## config.mk

```make
export PLATFORM = asap7
export DESIGN_NAME = rtc_set_ctrl_flat
export DESIGN_NICKNAME = d
export VERILOG_FILES = /design/src/rtl/rtc_set_ctrl_if.sv /design/src/rtl/rtc_set_ctrl.sv /design/src/flat_wrapper.sv
export SDC_FILE = /design/constraint.sdc
export NUM_CORES = 1
export LEC_CHECK = 0
export BUFFER_PORTS_ARGS = -buffer_cell BUFx2_ASAP7_75t_R
export CAP_MARGIN = 20
export CORE_MARGIN = 1.5
export CORE_UTILIZATION = 65
export CORNER = TC
export DETAILED_ROUTE_END_ITERATION = 12
export MAX_ROUTING_LAYER = M5
export PLACE_DENSITY = 0.91
export SLEW_MARGIN = 25
export SYNTH_ARGS = -nofsm -noshare
export SYNTH_HDL_FRONTEND = slang
export SYNTH_SLANG_ARGS = --single-unit
```

## constraint.sdc

```tcl
# times in ps, capacitances in fF
create_clock -name clk -period 450 [get_ports clk]
set_input_delay 90 -clock clk [delete_from_list [all_inputs] [get_ports clk]]
set_output_delay 90 -clock clk [all_outputs]
set_load 1 [all_outputs]
```

## src/rtl/rtc_set_ctrl_if.sv

```systemverilog
// ---------------------------------------------------------------------------
// rtc_set_ctrl_if
// Groups the button inputs, rtc readback and all programming outputs of
// rtc_set_ctrl into one bundle.
//   master : the user/rtc side (drives buttons and cur_*; observes outputs)
//   slave  : rtc_set_ctrl itself
// Signals:
//   btn_mode/btn_inc/btn_dec : debounced button levels
//   cur_hour[4:0]/cur_min[5:0] : current rtc time, used to seed time edits
//   set_hr[4:0]/set_min[5:0]/time_load : time write to the rtc
//   alarm_hr[5:0]/alarm_min[5:0]/alarm_en : committed alarm settings
//   edit_mode[2:0]/blink : display hints
// ---------------------------------------------------------------------------
interface rtc_set_ctrl_if;
  logic       btn_mode;
  logic       btn_inc;
  logic       btn_dec;
  logic [4:0] cur_hour;
  logic [5:0] cur_min;
  logic [4:0] set_hr;
  logic [5:0] set_min;
  logic       time_load;
  logic [5:0] alarm_hr;
  logic [5:0] alarm_min;
  logic       alarm_en;
  logic [2:0] edit_mode;
  logic       blink;

  modport master (
    output btn_mode, btn_inc, btn_dec, cur_hour, cur_min,
    input  set_hr, set_min, time_load, alarm_hr, alarm_min, alarm_en,
           edit_mode, blink
  );

  modport slave (
    input  btn_mode, btn_inc, btn_dec, cur_hour, cur_min,
    output set_hr, set_min, time_load, alarm_hr, alarm_min, alarm_en,
           edit_mode, blink
  );
endinterface

```

## src/rtl/rtc_set_ctrl.sv

```systemverilog
// ---------------------------------------------------------------------------
// rtc_set_ctrl
// Button-driven programming front end for the rtc. A mode button walks
// RUN -> T_HR -> T_MIN -> A_HR -> A_MIN -> A_EN -> RUN; inc/dec step the
// field being edited. Leaving T_MIN writes the edited time to the rtc with a
// one-cycle time_load pulse; leaving A_EN commits the alarm settings.
// Inactivity for TIMEOUT_CYC cycles in an edit state abandons the edit.
//
// Ports:
//   clk  : system clock
//   rst  : asynchronous reset, active low
//   bus  : rtc_set_ctrl_if.slave (buttons, rtc readback, outputs)
//
// Optional feature: define AUTOREP_EN to get auto-repeat of held inc/dec
// (first step on the press, then every REP_RATE cycles once REP_DELAY
// further cycles have passed). Without it only button edges step a field.
// ---------------------------------------------------------------------------
module rtc_set_ctrl #(
  parameter int TIMEOUT_CYC = 1000,
  parameter int BLINK_DIV   = 250,
  parameter int REP_DELAY   = 50,
  parameter int REP_RATE    = 10
) (
  input logic          clk,
  input logic          rst,
  rtc_set_ctrl_if.slave bus
);

  localparam int TMO_W = (TIMEOUT_CYC > 1) ? $clog2(TIMEOUT_CYC) : 1;
  localparam int BLK_W = (BLINK_DIV > 1) ? $clog2(BLINK_DIV) : 1;

  typedef enum logic [2:0] {
    RUN   = 3'd0,
    T_HR  = 3'd1,
    T_MIN = 3'd2,
    A_HR  = 3'd3,
    A_MIN = 3'd4,
    A_EN  = 3'd5
  } state_t;

  function automatic logic [4:0] hr_step(input logic [4:0] v,
                                         input logic up, input logic dn);
    logic [4:0] r;
    r = v;
    if (up)      r = (v == 5'd23) ? 5'd0 : v + 5'd1;
    else if (dn) r = (v == 5'd0) ? 5'd23 : v - 5'd1;
    return r;
  endfunction

  function automatic logic [5:0] min_step(input logic [5:0] v,
                                          input logic up, input logic dn);
    logic [5:0] r;
    r = v;
    if (up)      r = (v == 6'd59) ? 6'd0 : v + 6'd1;
    else if (dn) r = (v == 6'd0) ? 6'd59 : v - 6'd1;
    return r;
  endfunction

  state_t           state_q;
  logic             armed_q;
  logic             mode_prev_q, inc_prev_q, dec_prev_q;
  logic [TMO_W-1:0] tmo_q;
  logic [BLK_W-1:0] blink_cnt_q;
  logic             blink_q;
  logic [4:0]       edit_hr_q,  edit_hr_d;
  logic [5:0]       edit_min_q, edit_min_d;
  logic [4:0]       alm_hr_q,   alm_hr_d;
  logic [5:0]       alm_min_q,  alm_min_d;
  logic             alm_en_q,   alm_en_d;
  logic [4:0]       set_hr_q;
  logic [5:0]       set_min_q;
  logic             time_load_q;
  logic [5:0]       alarm_hr_q, alarm_min_q;
  logic             alarm_en_q;

  // armed_q masks the first cycle after reset so a button already held
  // when reset releases is not mistaken for a fresh press.
  logic mode_p, inc_edge, dec_edge;
  assign mode_p   = armed_q & bus.btn_mode & ~mode_prev_q;
  assign inc_edge = armed_q & bus.btn_inc  & ~inc_prev_q;
  assign dec_edge = armed_q & bus.btn_dec  & ~dec_prev_q;

  logic inc_step, dec_step;

`ifdef AUTOREP_EN
  localparam int REP_W = $clog2(REP_DELAY + REP_RATE + 1);

  logic             inc_alone, dec_alone, rep_hit;
  logic [REP_W-1:0] rep_q;
  logic             rep_run_q;

  assign inc_alone = bus.btn_inc & ~bus.btn_dec;
  assign dec_alone = bus.btn_dec & ~bus.btn_inc;

  // rep_q counts cycles since the last step; the first repeat waits
  // REP_DELAY+REP_RATE after the edge, later ones REP_RATE.
  assign rep_hit = armed_q & (inc_alone | dec_alone) & ~(inc_edge | dec_edge) &
                   (rep_q == (rep_run_q ? REP_W'(REP_RATE)
                                        : REP_W'(REP_DELAY + REP_RATE)));

  always_ff @(posedge clk or negedge rst) begin
    if (!rst) begin
      rep_q     <= '0;
      rep_run_q <= 1'b0;
    end else if (!(inc_alone || dec_alone)) begin
      rep_q     <= '0;
      rep_run_q <= 1'b0;
    end else if (inc_edge || dec_edge) begin
      rep_q     <= REP_W'(1);
      rep_run_q <= 1'b0;
    end else if (rep_hit) begin
      rep_q     <= REP_W'(1);
      rep_run_q <= 1'b1;
    end else begin
      rep_q     <= rep_q + REP_W'(1);
    end
  end

  assign inc_step = (inc_edge & ~dec_edge) | (rep_hit & inc_alone);
  assign dec_step = (dec_edge & ~inc_edge) | (rep_hit & dec_alone);
`else
  assign inc_step = inc_edge & ~dec_edge;
  assign dec_step = dec_edge & ~inc_edge;
`endif

  // Any edge, even an ignored inc+dec pair, counts as user activity.
  logic any_press;
  assign any_press = mode_p | inc_edge | dec_edge | inc_step | dec_step;

  logic to_run;

  always_comb begin
    edit_hr_d  = edit_hr_q;
    edit_min_d = edit_min_q;
    alm_hr_d   = alm_hr_q;
    alm_min_d  = alm_min_q;
    alm_en_d   = alm_en_q;
    to_run     = 1'b0;
    case (state_q)
      T_HR:  edit_hr_d  = hr_step(edit_hr_q, inc_step, dec_step);
      T_MIN: edit_min_d = min_step(edit_min_q, inc_step, dec_step);
      A_HR:  alm_hr_d   = hr_step(alm_hr_q, inc_step, dec_step);
      A_MIN: alm_min_d  = min_step(alm_min_q, inc_step, dec_step);
      A_EN:  if (inc_step || dec_step) alm_en_d = ~alm_en_q;
      default: ;
    endcase
    if (state_q != RUN) begin
      if (mode_p)
        to_run = (state_q == A_EN);
      else if (!any_press && tmo_q == TMO_W'(TIMEOUT_CYC - 1))
        to_run = 1'b1;
    end
  end

  always_ff @(posedge clk or negedge rst) begin
    if (!rst) begin
      state_q     <= RUN;
      armed_q     <= 1'b0;
      mode_prev_q <= 1'b0;
      inc_prev_q  <= 1'b0;
      dec_prev_q  <= 1'b0;
      tmo_q       <= '0;
      blink_cnt_q <= '0;
      blink_q     <= 1'b0;
      edit_hr_q   <= '0;
      edit_min_q  <= '0;
      alm_hr_q    <= '0;
      alm_min_q   <= '0;
      alm_en_q    <= 1'b0;
      set_hr_q    <= '0;
      set_min_q   <= '0;
      time_load_q <= 1'b0;
      alarm_hr_q  <= '0;
      alarm_min_q <= '0;
      alarm_en_q  <= 1'b0;
    end else begin
      armed_q     <= 1'b1;
      mode_prev_q <= bus.btn_mode;
      inc_prev_q  <= bus.btn_inc;
      dec_prev_q  <= bus.btn_dec;
      time_load_q <= 1'b0;

      if (state_q == RUN) begin
        tmo_q       <= '0;
        blink_cnt_q <= '0;
        blink_q     <= 1'b0;
        if (mode_p) begin
          state_q    <= T_HR;
          edit_hr_q  <= bus.cur_hour;
          edit_min_q <= bus.cur_min;
        end
      end else begin
        // Timeout counter: cleared by activity and on leaving edit.
        if (any_press || to_run) tmo_q <= '0;
        else                     tmo_q <= tmo_q + TMO_W'(1);

        if (to_run || blink_cnt_q == BLK_W'(BLINK_DIV - 1)) begin
          blink_cnt_q <= '0;
          blink_q     <= to_run ? 1'b0 : ~blink_q;
        end else begin
          blink_cnt_q <= blink_cnt_q + BLK_W'(1);
        end

        if (mode_p) begin
          case (state_q)
            T_HR:  state_q <= T_MIN;
            T_MIN: begin
              state_q     <= A_HR;
              set_hr_q    <= edit_hr_q;
              set_min_q   <= edit_min_q;
              time_load_q <= 1'b1;
              alm_hr_q    <= alarm_hr_q[4:0];
              alm_min_q   <= alarm_min_q;
              alm_en_q    <= alarm_en_q;
            end
            A_HR:  state_q <= A_MIN;
            A_MIN: state_q <= A_EN;
            A_EN: begin
              state_q     <= RUN;
              alarm_hr_q  <= {1'b0, alm_hr_q};
              alarm_min_q <= alm_min_q;
              alarm_en_q  <= alm_en_q;
            end
            default: state_q <= RUN;
          endcase
        end else if (to_run) begin
          state_q <= RUN;
        end else begin
          edit_hr_q  <= edit_hr_d;
          edit_min_q <= edit_min_d;
          alm_hr_q   <= alm_hr_d;
          alm_min_q  <= alm_min_d;
          alm_en_q   <= alm_en_d;
        end
      end
    end
  end

  assign bus.set_hr    = set_hr_q;
  assign bus.set_min   = set_min_q;
  assign bus.time_load = time_load_q;
  assign bus.alarm_hr  = alarm_hr_q;
  assign bus.alarm_min = alarm_min_q;
  assign bus.alarm_en  = alarm_en_q;
  assign bus.edit_mode = state_q;
  assign bus.blink     = blink_q;

endmodule

```

## src/flat_wrapper.sv

```systemverilog
// flat-port wrapper written by rule: the top's interface ports become plain ports
module rtc_set_ctrl_flat 
#(
  parameter int TIMEOUT_CYC = 1000,
  parameter int BLINK_DIV   = 250,
  parameter int REP_DELAY   = 50,
  parameter int REP_RATE    = 10
)
  (clk, rst, bus_btn_mode, bus_btn_inc, bus_btn_dec, bus_cur_hour, bus_cur_min, bus_set_hr, bus_set_min, bus_time_load, bus_alarm_hr, bus_alarm_min, bus_alarm_en, bus_edit_mode, bus_blink);
  rtc_set_ctrl_if bus_i ();
  input logic clk;
  input logic rst;
  input wire logic [$bits(bus_i.btn_mode)-1:0] bus_btn_mode;
  input wire logic [$bits(bus_i.btn_inc)-1:0] bus_btn_inc;
  input wire logic [$bits(bus_i.btn_dec)-1:0] bus_btn_dec;
  input wire logic [$bits(bus_i.cur_hour)-1:0] bus_cur_hour;
  input wire logic [$bits(bus_i.cur_min)-1:0] bus_cur_min;
  output wire logic [$bits(bus_i.set_hr)-1:0] bus_set_hr;
  output wire logic [$bits(bus_i.set_min)-1:0] bus_set_min;
  output wire logic [$bits(bus_i.time_load)-1:0] bus_time_load;
  output wire logic [$bits(bus_i.alarm_hr)-1:0] bus_alarm_hr;
  output wire logic [$bits(bus_i.alarm_min)-1:0] bus_alarm_min;
  output wire logic [$bits(bus_i.alarm_en)-1:0] bus_alarm_en;
  output wire logic [$bits(bus_i.edit_mode)-1:0] bus_edit_mode;
  output wire logic [$bits(bus_i.blink)-1:0] bus_blink;
  assign bus_i.btn_mode = bus_btn_mode;
  assign bus_i.btn_inc = bus_btn_inc;
  assign bus_i.btn_dec = bus_btn_dec;
  assign bus_i.cur_hour = bus_cur_hour;
  assign bus_i.cur_min = bus_cur_min;
  assign bus_set_hr = bus_i.set_hr;
  assign bus_set_min = bus_i.set_min;
  assign bus_time_load = bus_i.time_load;
  assign bus_alarm_hr = bus_i.alarm_hr;
  assign bus_alarm_min = bus_i.alarm_min;
  assign bus_alarm_en = bus_i.alarm_en;
  assign bus_edit_mode = bus_i.edit_mode;
  assign bus_blink = bus_i.blink;
  rtc_set_ctrl #(.TIMEOUT_CYC(TIMEOUT_CYC), .BLINK_DIV(BLINK_DIV), .REP_DELAY(REP_DELAY), .REP_RATE(REP_RATE)) u_core (.clk(clk), .rst(rst), .bus(bus_i));
endmodule
```

==> results_dict.tcl, run 1 <==
set metrics [dict create \
    status "finished, final reports clean" \
    synth_cells 488 \
    post-dp-hpwl_um 978 \
    rrSetupSlack_ps 91 \
    fin_nets 598 \
    r2r-start "u_core.bus.edit_mode[0]" \
    crit_end "u_core.tmo_q[6]" \
    routed-wl-m3_um 673 \
    synthDistinctLibCells 46 \
    max_slew_margin_pct 37.2 \
    cts_tree "done" \
    yosysTopAreaCellShare_pct 40.8 \
    clk_latency_ps 68 \
    crit_path_end_kind "register" \
    die_area_um2 175 \
    finalSetupViolCount 0 \
    wl_m2_um 460 \
    required_ps 499 \
    crit-reg2reg-capture "u_core.tmo_q[6]" \
    numCtsBuffers 9 \
    cts_hold_buffers 0 \
    critPathKind "register to register" \
    synth_area_leaders "DFFASRHQNx1, OR3x1, OA21x2" \
    wl_per_cell_um 2.03 \
    min_period_ps 359 \
    drcViolationCount 0 \
    power.leakage_uw 0.0487 \
    vdd_drop_max_mv 4.60 \
    clk_pin_slew_ps 39 \
    io_buffer_count 43 \
    synth-seq-cells 73 \
    slew_viol_final 0 \
    hp-class "input pin to register" \
    gr-usage-all-layers_pct 12.2 \
    fmax_mhz 2790 \
    dr_total_vias 4968 \
    grt_pass1_vias 4549 \
    detail-route-antenna-nets 0 \
    diodes 0 \
    die_width_um 13.2 \
    worst_slew_pin_slew_ps 201 \
    start_util_pct 66.9 \
    clockBufferDepth 2 \
    critPathLaunch "u_core.bus.edit_mode[0]" \
    setup_ws_ps 91.3 \
    io_pins 45 \
    async_reset_ff_share_pct 100 \
    htreeDepth 3 \
    drt-pass1-iter-count 4 \
    cts_resized 0 \
    syn_area_um2 67.8 \
    reg2reg_depth 4 \
    ys_seq_area_share_pct 40.8 \
    powerDensity_nw_per_um2 12100 \
    hold_viol_final 0 \
    pre_cts_ws_ps 85.3 \
    finalClockSkew_ps 6.55 \
    wl_um 1340 \
    drt_iter0_markers 203 \
    ys.flop_type "DFFASRHQNx1" \
    cp_max_fo 16 \
    root_buffer "BUFx2" \
    tns_ps 0 \
    avgSynthCellArea_um2 0.139 \
    grt_pass1_wl_um 2180 \
    postCtsSetupBuffers 0 \
    cap_violations 0 \
    num_rows 37 \
    fin_crit_sh_pct 79.7 \
    via_per_inst 7.52 \
    final_util_pct 74.0 \
    rsz0062_at_grt "no" \
    core_area_um2 101 \
    cp.arrival_ps 408 \
    die_h_um 13.2 \
    cts.sinks 73 \
    wl_m4_um 156 \
    startpoint_type "register" \
    yosysWarnings 1 \
    overflow 0 \
    gp_congestion 0.583 \
    area_delta_synth_final_pct 10.7 \
    synth_top_cell_by_area "DFFASRHQNx1" \
    grt_max_degree 46 \
    layout-drive-gt1-share_pct 27.9 \
]
## per-stage QoR
stage               hold WS (ps)  instance area [um^2]  total power [uW]  instances
global placement            63.6                  73.7               790        645
finish                      19.7                  75.1               906        661
detailed placement          64.2                  73.7               800        645
floorplan                   61.2                  71.0               738        561
global route                12.3                  75.1               940        661
CTS                         16.9                  75.1               904        661
## layout make-up
class / instances / area (um^2)
Tap cell: 74 / 2.16
Inverter: 57 / 2.54
Tie cell: 75 / 3.28
Clock inverter: 6 / 0.510
Timing Repair Buffer: 48 / 3.69
Multi-Input combinational cell: 318 / 34.4
Sequential cell: 73 / 27.7
Fill cell: 501 / 26.4
Clock buffer: 10 / 0.831
## report_power, final
part | internal, uW | switching, uW | total, uW
logic | 219 | 218 | 437
registers | 264 | 98.4 | 362
clock network | 33.9 | 72.8 | 107
total | 517 | 389 | 906
## how the worst min path moves through the flow
| stage | start | to | slack, ps | depth (start not counted) |
|---|---|---|---|---|
| global placement | u_core.alm_hr_q[4] | u_core.alm_hr_q[4] | 64 | 1 |
| CTS | bus_btn_dec | u_core.dec_prev_q | 17 | 1 |
| finish | bus_btn_dec | u_core.dec_prev_q | 20 | 1 |
| detailed placement | u_core.alm_hr_q[4] | u_core.alm_hr_q[4] | 64 | 1 |
| floorplan | u_core.alm_hr_q[4] | u_core.alm_hr_q[4] | 61 | 1 |
| global route | bus_btn_dec | u_core.dec_prev_q | 12 | 1 |
## critical path, stage by stage, from the launching register on
cell,delay (ps)
DFFASRHQNx1,99
NAND2x1,71
OR2x2,64
AND4x1,65
AND3x1,35
## cell usage in the layout, fill, tap and decap left out, drive strengths merged, types with 2 or more instances in the layout
master | Yosys | routed
TIEHI | 1 | 74
OR5 | 8 | 8
AOI22 | 6 | 6
AND5 | 4 | 4
AO221 | 2 | 2
XNOR2 | 10 | 10
AND3 | 22 | 22
AO22 | 15 | 15
DFFASRHQN | 73 | 73
BUF | 38 | 58
AO21 | 12 | 12
NOR3 | 2 | 2
INV | 57 | 63
OA33 | 3 | 3
OR2 | 13 | 13
OR3 | 41 | 41
AO33 | 2 | 2
NOR2 | 15 | 15
XOR2 | 3 | 3
OAI21 | 10 | 10
AOI211 | 5 | 5
OA21 | 33 | 33
AND2 | 18 | 18
OR4 | 13 | 13
OA211 | 10 | 10
NAND2 | 37 | 37
AO32 | 3 | 3
AOI21 | 2 | 2
OAI22 | 12 | 12
AND4 | 10 | 10
## cell usage after synthesis (all sizes together), types with 3 or more instances
library cell,number
AOI22,6
AND3,22
AO21,12
OR5,8
AND5,4
AND2,18
AO22,15
OAI22,12
NAND2,37
INV,57
XNOR2,10
OAI21,10
OR3,41
NOR2,15
OA211,10
DFFASRHQN,73
XOR2,3
OA21,33
AND4,10
AOI211,5
OR4,13
OR2,13
OA33,3
BUF,38
AO32,3
## kinds of logic after synthesis
logic type,Yosys count,share of synthesized area (%)
flops,73,40.8
other cells,2,0.129
buf+inv,95,8.36
compound gates,120,22.0
xor+xnor,13,3.10
fa+ha+maj,1,0.194
simple gates,184,25.4
## state kept, by name, summed over array words and instances (netlist names), 3 cells and up
name	flops
u_core.alm_min_q	6
u_core.edit_hr_q	5
u_core.bus.alarm_min	6
u_core.bus.set_hr	5
u_core.bus.alarm_hr	5
u_core.bus.set_min	6
u_core.bus.edit_mode	3
u_core.alm_hr_q	5
u_core.edit_min_q	6
u_core.blink_cnt_q	8
u_core.tmo_q	10
## layer usage
layer  vias to the layer above  track usage, %  part of all wire (%)
M1                        1830               -                     -
M2                        2694            21.5                    34
M3                         399            18.7                    50
M4                          45            2.04                    12
M5                           0            3.48                   3.6
M6                           0               -                     0
M7                           -               -                     0
Power figures use the tool's default switching activity.
==> run 2, diff against run 1 <==
Settings changed: CORE_UTILIZATION 65 to 60, PLACE_DENSITY 0.91 to 0.86.
Clock period 450 ps to 350 ps, I/O delays scaled along.
==> results_dict.tcl, run 2 (synthesis gave the netlist of run 1 again) <==
set metrics [dict create \
    status "finished, final reports clean" \
    post-dp-hpwl_um 991 \
    path_depth 5 \
    critPathMaxStageDelay_ps 89 \
    wl_per_cell_um 2.03 \
    largest-register "u_core.tmo_q" \
    final_cell_mix "TIEHIx1, DFFASRHQNx1, BUFx2, INVx1, OR3x1" \
    die_area_um2 186 \
    io_pins 45 \
    core_area_um2 109 \
    setup_ws_ps 29.8 \
    layout_commonest_cell "TIEHIx1" \
    crit_end "u_core.bus.alarm_min[2]" \
    internal_power_uw 705 \
    cts_tree "done" \
    slew_viol_final 0 \
    numCtsBuffers 9 \
    max_slew_margin_pct 62.9 \
    start_util_pct 62.4 \
    area_delta_synth_final_pct 12.4 \
    largest_register_ffs 10 \
    clk_pin_slew_ps 36 \
    drcViolationCount 0 \
    num_rows 38 \
    io_buffer_count 43 \
    drt-pass1-iter-count 4 \
    rsz0062_at_grt "no" \
    drt_iter0_markers 139 \
    cp_max_fo 13 \
    dr_total_vias 5009 \
    detail-route-antenna-nets 0 \
    overflow 0 \
    cp.arrival_ps 368 \
    p_comb_share_pct 48.3 \
    required_ps 398 \
    gp_congestion 0.645 \
    htreeDepth 3 \
    hold_viol_final 0 \
    min_period_ps 320 \
    gr-usage-all-layers_pct 11.8 \
    pwr-share-clk_pct 13.3 \
    postCtsSetupBuffers 0 \
    p_switching_uw 498 \
    pwr-share-seq_pct 38.4 \
    hp-class "input pin to async pin" \
    via_per_inst 7.44 \
    crit_family "simple AND/OR/NAND/NOR gates" \
    cts_resized 0 \
    root_buffer "BUFx2" \
    fin_crit_sh_pct 91.5 \
    finalClockSkew_ps 5.97 \
    power.leakage_uw 0.0504 \
    r2r-start "u_core.bus.edit_mode[1]" \
    fmax_mhz 3120 \
    crit_path_end_kind "register" \
    p_total_uw 1200 \
    tns_ps 0 \
    crit_buf_inv 2 \
    grt_max_degree 49 \
    reg_top3 "u_core.tmo_q: 10 flops, u_core.blink_cnt_q: 8 flops" \
    vdd_drop_max_mv 7.47 \
    critPathLaunch "u_core.bus.edit_mode[1]" \
    rrSetupSlack_ps 30 \
    startpoint_type "register" \
    cts.sinks 73 \
    wl_um 1360 \
    worst_slew_pin_slew_ps 119 \
    layout-drive-gt1-share_pct 29.1 \
    cp_slowest_cell "DFFASRHQNx1" \
    finalSetupViolCount 0 \
    grt_pass1_wl_um 2200 \
    critPathKind "register to register" \
    pre_cts_ws_ps 28.1 \
    fin_nets 608 \
    fillers 571 \
    grt_pass1_vias 4599 \
    cap_violations 0 \
    die_h_um 13.6 \
    clk_latency_ps 66 \
    p_sw_share_pct 41.4 \
    cp_cell_sequence "INVx2 -> OR3x1 -> BUFx3 -> NOR2x1 -> OA21x2" \
    crit-reg2reg-capture "u_core.bus.alarm_min[2]" \
    reg2reg_depth 5 \
    die_width_um 13.6 \
    powerDensity_nw_per_um2 15800 \
    clockBufferDepth 2 \
    diodes 0 \
]
[run 2: layer usage]
metal / vias up / routed length, um / GRT usage [%]
M5: 0 / 48 / 3.25
M7: - / 0 / -
M3: 371 / 693 / 18.2
M6: 0 / 0 / -
M2: 2738 / 481 / 20.9
M1: 1850 / - / -
M4: 50 / 140 / 1.93
[run 2: final cells by class]
| type | instances | area [um^2] | area share [%] |
|---|---|---|---|
| multi-input combinational | 318 | 34.4 | 45.1 |
| sequential | 73 | 27.7 | 36.3 |
| timing repair buffer | 58 | 4.52 | 5.93 |
| tie | 75 | 3.28 | 4.30 |
| inverter | 57 | 2.54 | 3.33 |
| tap | 76 | 2.22 | 2.91 |
| clock buffer | 13 | 1.41 | 1.85 |
| clock inverter | 3 | 0.233 | 0.306 |
[run 2: how the worst min path moves through the flow]
stage	cells after the start	start	to	slack [ps]
floorplan	0	rst	u_core.alm_en_q	49
global placement	1	u_core.alm_hr_q[4]	u_core.alm_hr_q[4]	64
detailed placement	1	u_core.alm_hr_q[4]	u_core.alm_hr_q[4]	64
CTS	1	bus_btn_mode	u_core.mode_prev_q	0.4
global route	2	bus_btn_mode	u_core.mode_prev_q	13
finish	1	rst	u_core.bus.alarm_min[4]	16
[run 2: repair_timing]
action | CTS | global route
endpoints found under the setup margin | 0 | 0
endpoints found under the hold margin | 0 | 3
hold buffers | 0 | 3
[run 2: power by group through the flow]
stage	clock, uW	sequential (uW)	combinational [uW]
3_3_place_gp	0	465	569
5_1_grt	169	467	610
2_1_floorplan	0	408	540
6_report	160	461	581
3_5_place_dp	0	468	577
4_1_cts	162	460	579
[run 2: per-stage QoR]
| stage | util (%) | instance area, um^2 | hold WS (ps) | std cells |
|---|---|---|---|---|
| global placement | 68.5 | 74.4 | 64.1 | 654 |
| floorplan | - | 71.0 | 48.8 | 561 |
| CTS | 70.0 | 76.0 | 0.395 | 670 |
| global route | 70.2 | 76.3 | 13.1 | 673 |
| detailed placement | 68.5 | 74.4 | 63.6 | 654 |
| finish | 70.2 | 76.3 | 16.0 | 673 |
==> run 3, diff against run 2 <==
==> constraint.sdc (replaced) <==
# times in ps, capacitances in fF
create_clock -name clk -period 350 [get_ports clk]
set_input_delay 87.5 -clock clk [delete_from_list [all_inputs] [get_ports clk]]
set_output_delay 87.5 -clock clk [all_outputs]
set_load 1 [all_outputs]
==> results_dict.tcl, run 3 (synthesis gave the netlist of run 1 again) <==
set metrics [dict create \
    status "finished, final reports clean" \
    powerDensity_nw_per_um2 15900 \
    layout-drive-gt1-share_pct 29.1 \
    wl_m4_um 142 \
    slew_viol_final 0 \
    finalClockSkew_ps 6.22 \
    numCtsBuffers 9 \
    fin_nets 608 \
    htreeDepth 3 \
    critPathKind "register to primary output" \
    via_per_inst 7.37 \
    p_total_uw 1210 \
    power.leakage_uw 0.0510 \
    detail-route-antenna-nets 0 \
    rrSetupSlack_ps 42 \
    worst_slew_pin_slew_ps 172 \
    final_cell_mix "TIEHIx1, DFFASRHQNx1, INVx1, BUFx2, OR3x1" \
    gr-usage-all-layers_pct 11.8 \
    postCtsSetupBuffers 0 \
    reg2reg_depth 5 \
    wl_m2_um 469 \
    cp_slowest_cell "DFFASRHQNx1" \
    final_util_pct 70.4 \
    largest-register "u_core.tmo_q" \
    clockBufferDepth 2 \
    start_util_pct 62.4 \
    rsz0062_at_grt "no" \
    diodes 0 \
    startpoint_type "register" \
    fmax_mhz 3040 \
    cts_tree "done" \
    wl_um 1360 \
    crit_buf_inv 3 \
    layout_commonest_cell "TIEHIx1" \
    tns_ps 0 \
    grt_max_degree 74 \
    crit_end "bus_edit_mode[0]" \
    pre_cts_ws_ps 16.8 \
    area_delta_synth_final_pct 12.8 \
    critPathMaxStageDelay_ps 76 \
    io_pins 45 \
    grt_pass1_wl_um 2190 \
    cap_violations 0 \
    routed-wl-m3_um 713 \
    wl_per_cell_um 2.02 \
    drcViolationCount 0 \
    cp.arrival_ps 242 \
    die_area_um2 186 \
    path_depth 3 \
    fin_crit_sh_pct 94.1 \
    hp-class "input pin to register" \
    dr_total_vias 4963 \
    cp_cell_sequence "BUFx3 -> INVx1 -> BUFx2" \
    largest_register_ffs 10 \
    gp_congestion 0.592 \
    vdd_drop_max_mv 6.58 \
    crit_family "buffers and inverters" \
    core_area_um2 109 \
    finalSetupViolCount 0 \
    overflow 0 \
    r2r-start "u_core.bus.edit_mode[2]" \
    clk_latency_ps 66 \
    num_rows 38 \
    drt_iter0_markers 230 \
    cts.sinks 73 \
    hold_slack_ps 22.1 \
    reg_top3 "u_core.tmo_q: 10 flops, u_core.blink_cnt_q: 8 flops" \
    grt_pass1_vias 4594 \
    die_width_um 13.6 \
    post-dp-hpwl_um 983 \
    cp_max_fo 8 \
    die_h_um 13.6 \
    cts_resized 0 \
    hold_viol_final 0 \
    clk_pin_slew_ps 34 \
    max_slew_margin_pct 46.2 \
    io_buffer_count 43 \
    root_buffer "BUFx2" \
    crit-reg2reg-capture "u_core.bus.alarm_hr[1]" \
    min_period_ps 329 \
    critPathLaunch "u_core.bus.edit_mode[0]" \
    cts_hold_buffers 0 \
    drt-pass1-iter-count 4 \
    crit_path_end_kind "primary output" \
    setup_ws_ps 20.7 \
    required_ps 263 \
]
## run 3: cell count changes in the layout (fill, tap and decap cells not counted)
cell    change
BUFx2       -1
BUFx3       +2
BUFx10      +1
BUFx6f      +1
INVx4       -1
INVx3       -2
## run 3: worst min path at each step
stage,start,end,slack [ps],cells past startpoint
2_1_floorplan,u_core.alm_hr_q[4],u_core.alm_hr_q[4],61,1
3_3_place_gp,u_core.alm_hr_q[4],u_core.alm_hr_q[4],64,1
3_5_place_dp,u_core.alm_hr_q[4],u_core.alm_hr_q[4],64,1
4_1_cts,bus_btn_inc,u_core.inc_prev_q,20,1
5_1_grt,bus_btn_inc,u_core.inc_prev_q,14,1
6_report,bus_btn_inc,u_core.inc_prev_q,22,1
## run 3: per-stage QoR
step	cell area [um^2]	std cells
3_5_place_dp	74.7	657
6_report	76.5	673
3_3_place_gp	74.7	657
5_1_grt	76.5	673
2_1_floorplan	71.0	561
4_1_cts	76.5	673
## run 3: report_power, final
| group | switching [uW] | internal (uW) |
|---|---|---|
| clock | 83.6 | 85.9 |
| combinational | 292 | 296 |
| sequential | 117 | 340 |
## run 3: layer usage
layer  global-route usage [%]  part of all wire [%]  up-vias
M7                          -                     0        -
M6                          -                     0        0
M5                       2.14                   2.4        0
M4                       2.23                    10       34
M3                       19.3                    52      353
M2                       20.3                    35     2726
M1                          -                     -     1850
## run 3: layout make-up
class | instances | area, um^2
clock buffers | 16 | 1.76
fillers | 565 | 32.1
inverters | 57 | 2.54
multi-input cells | 318 | 34.4
flip-flops and latches | 73 | 27.7
well taps | 76 | 2.22
tie cells | 75 | 3.28
repair buffers | 58 | 4.62
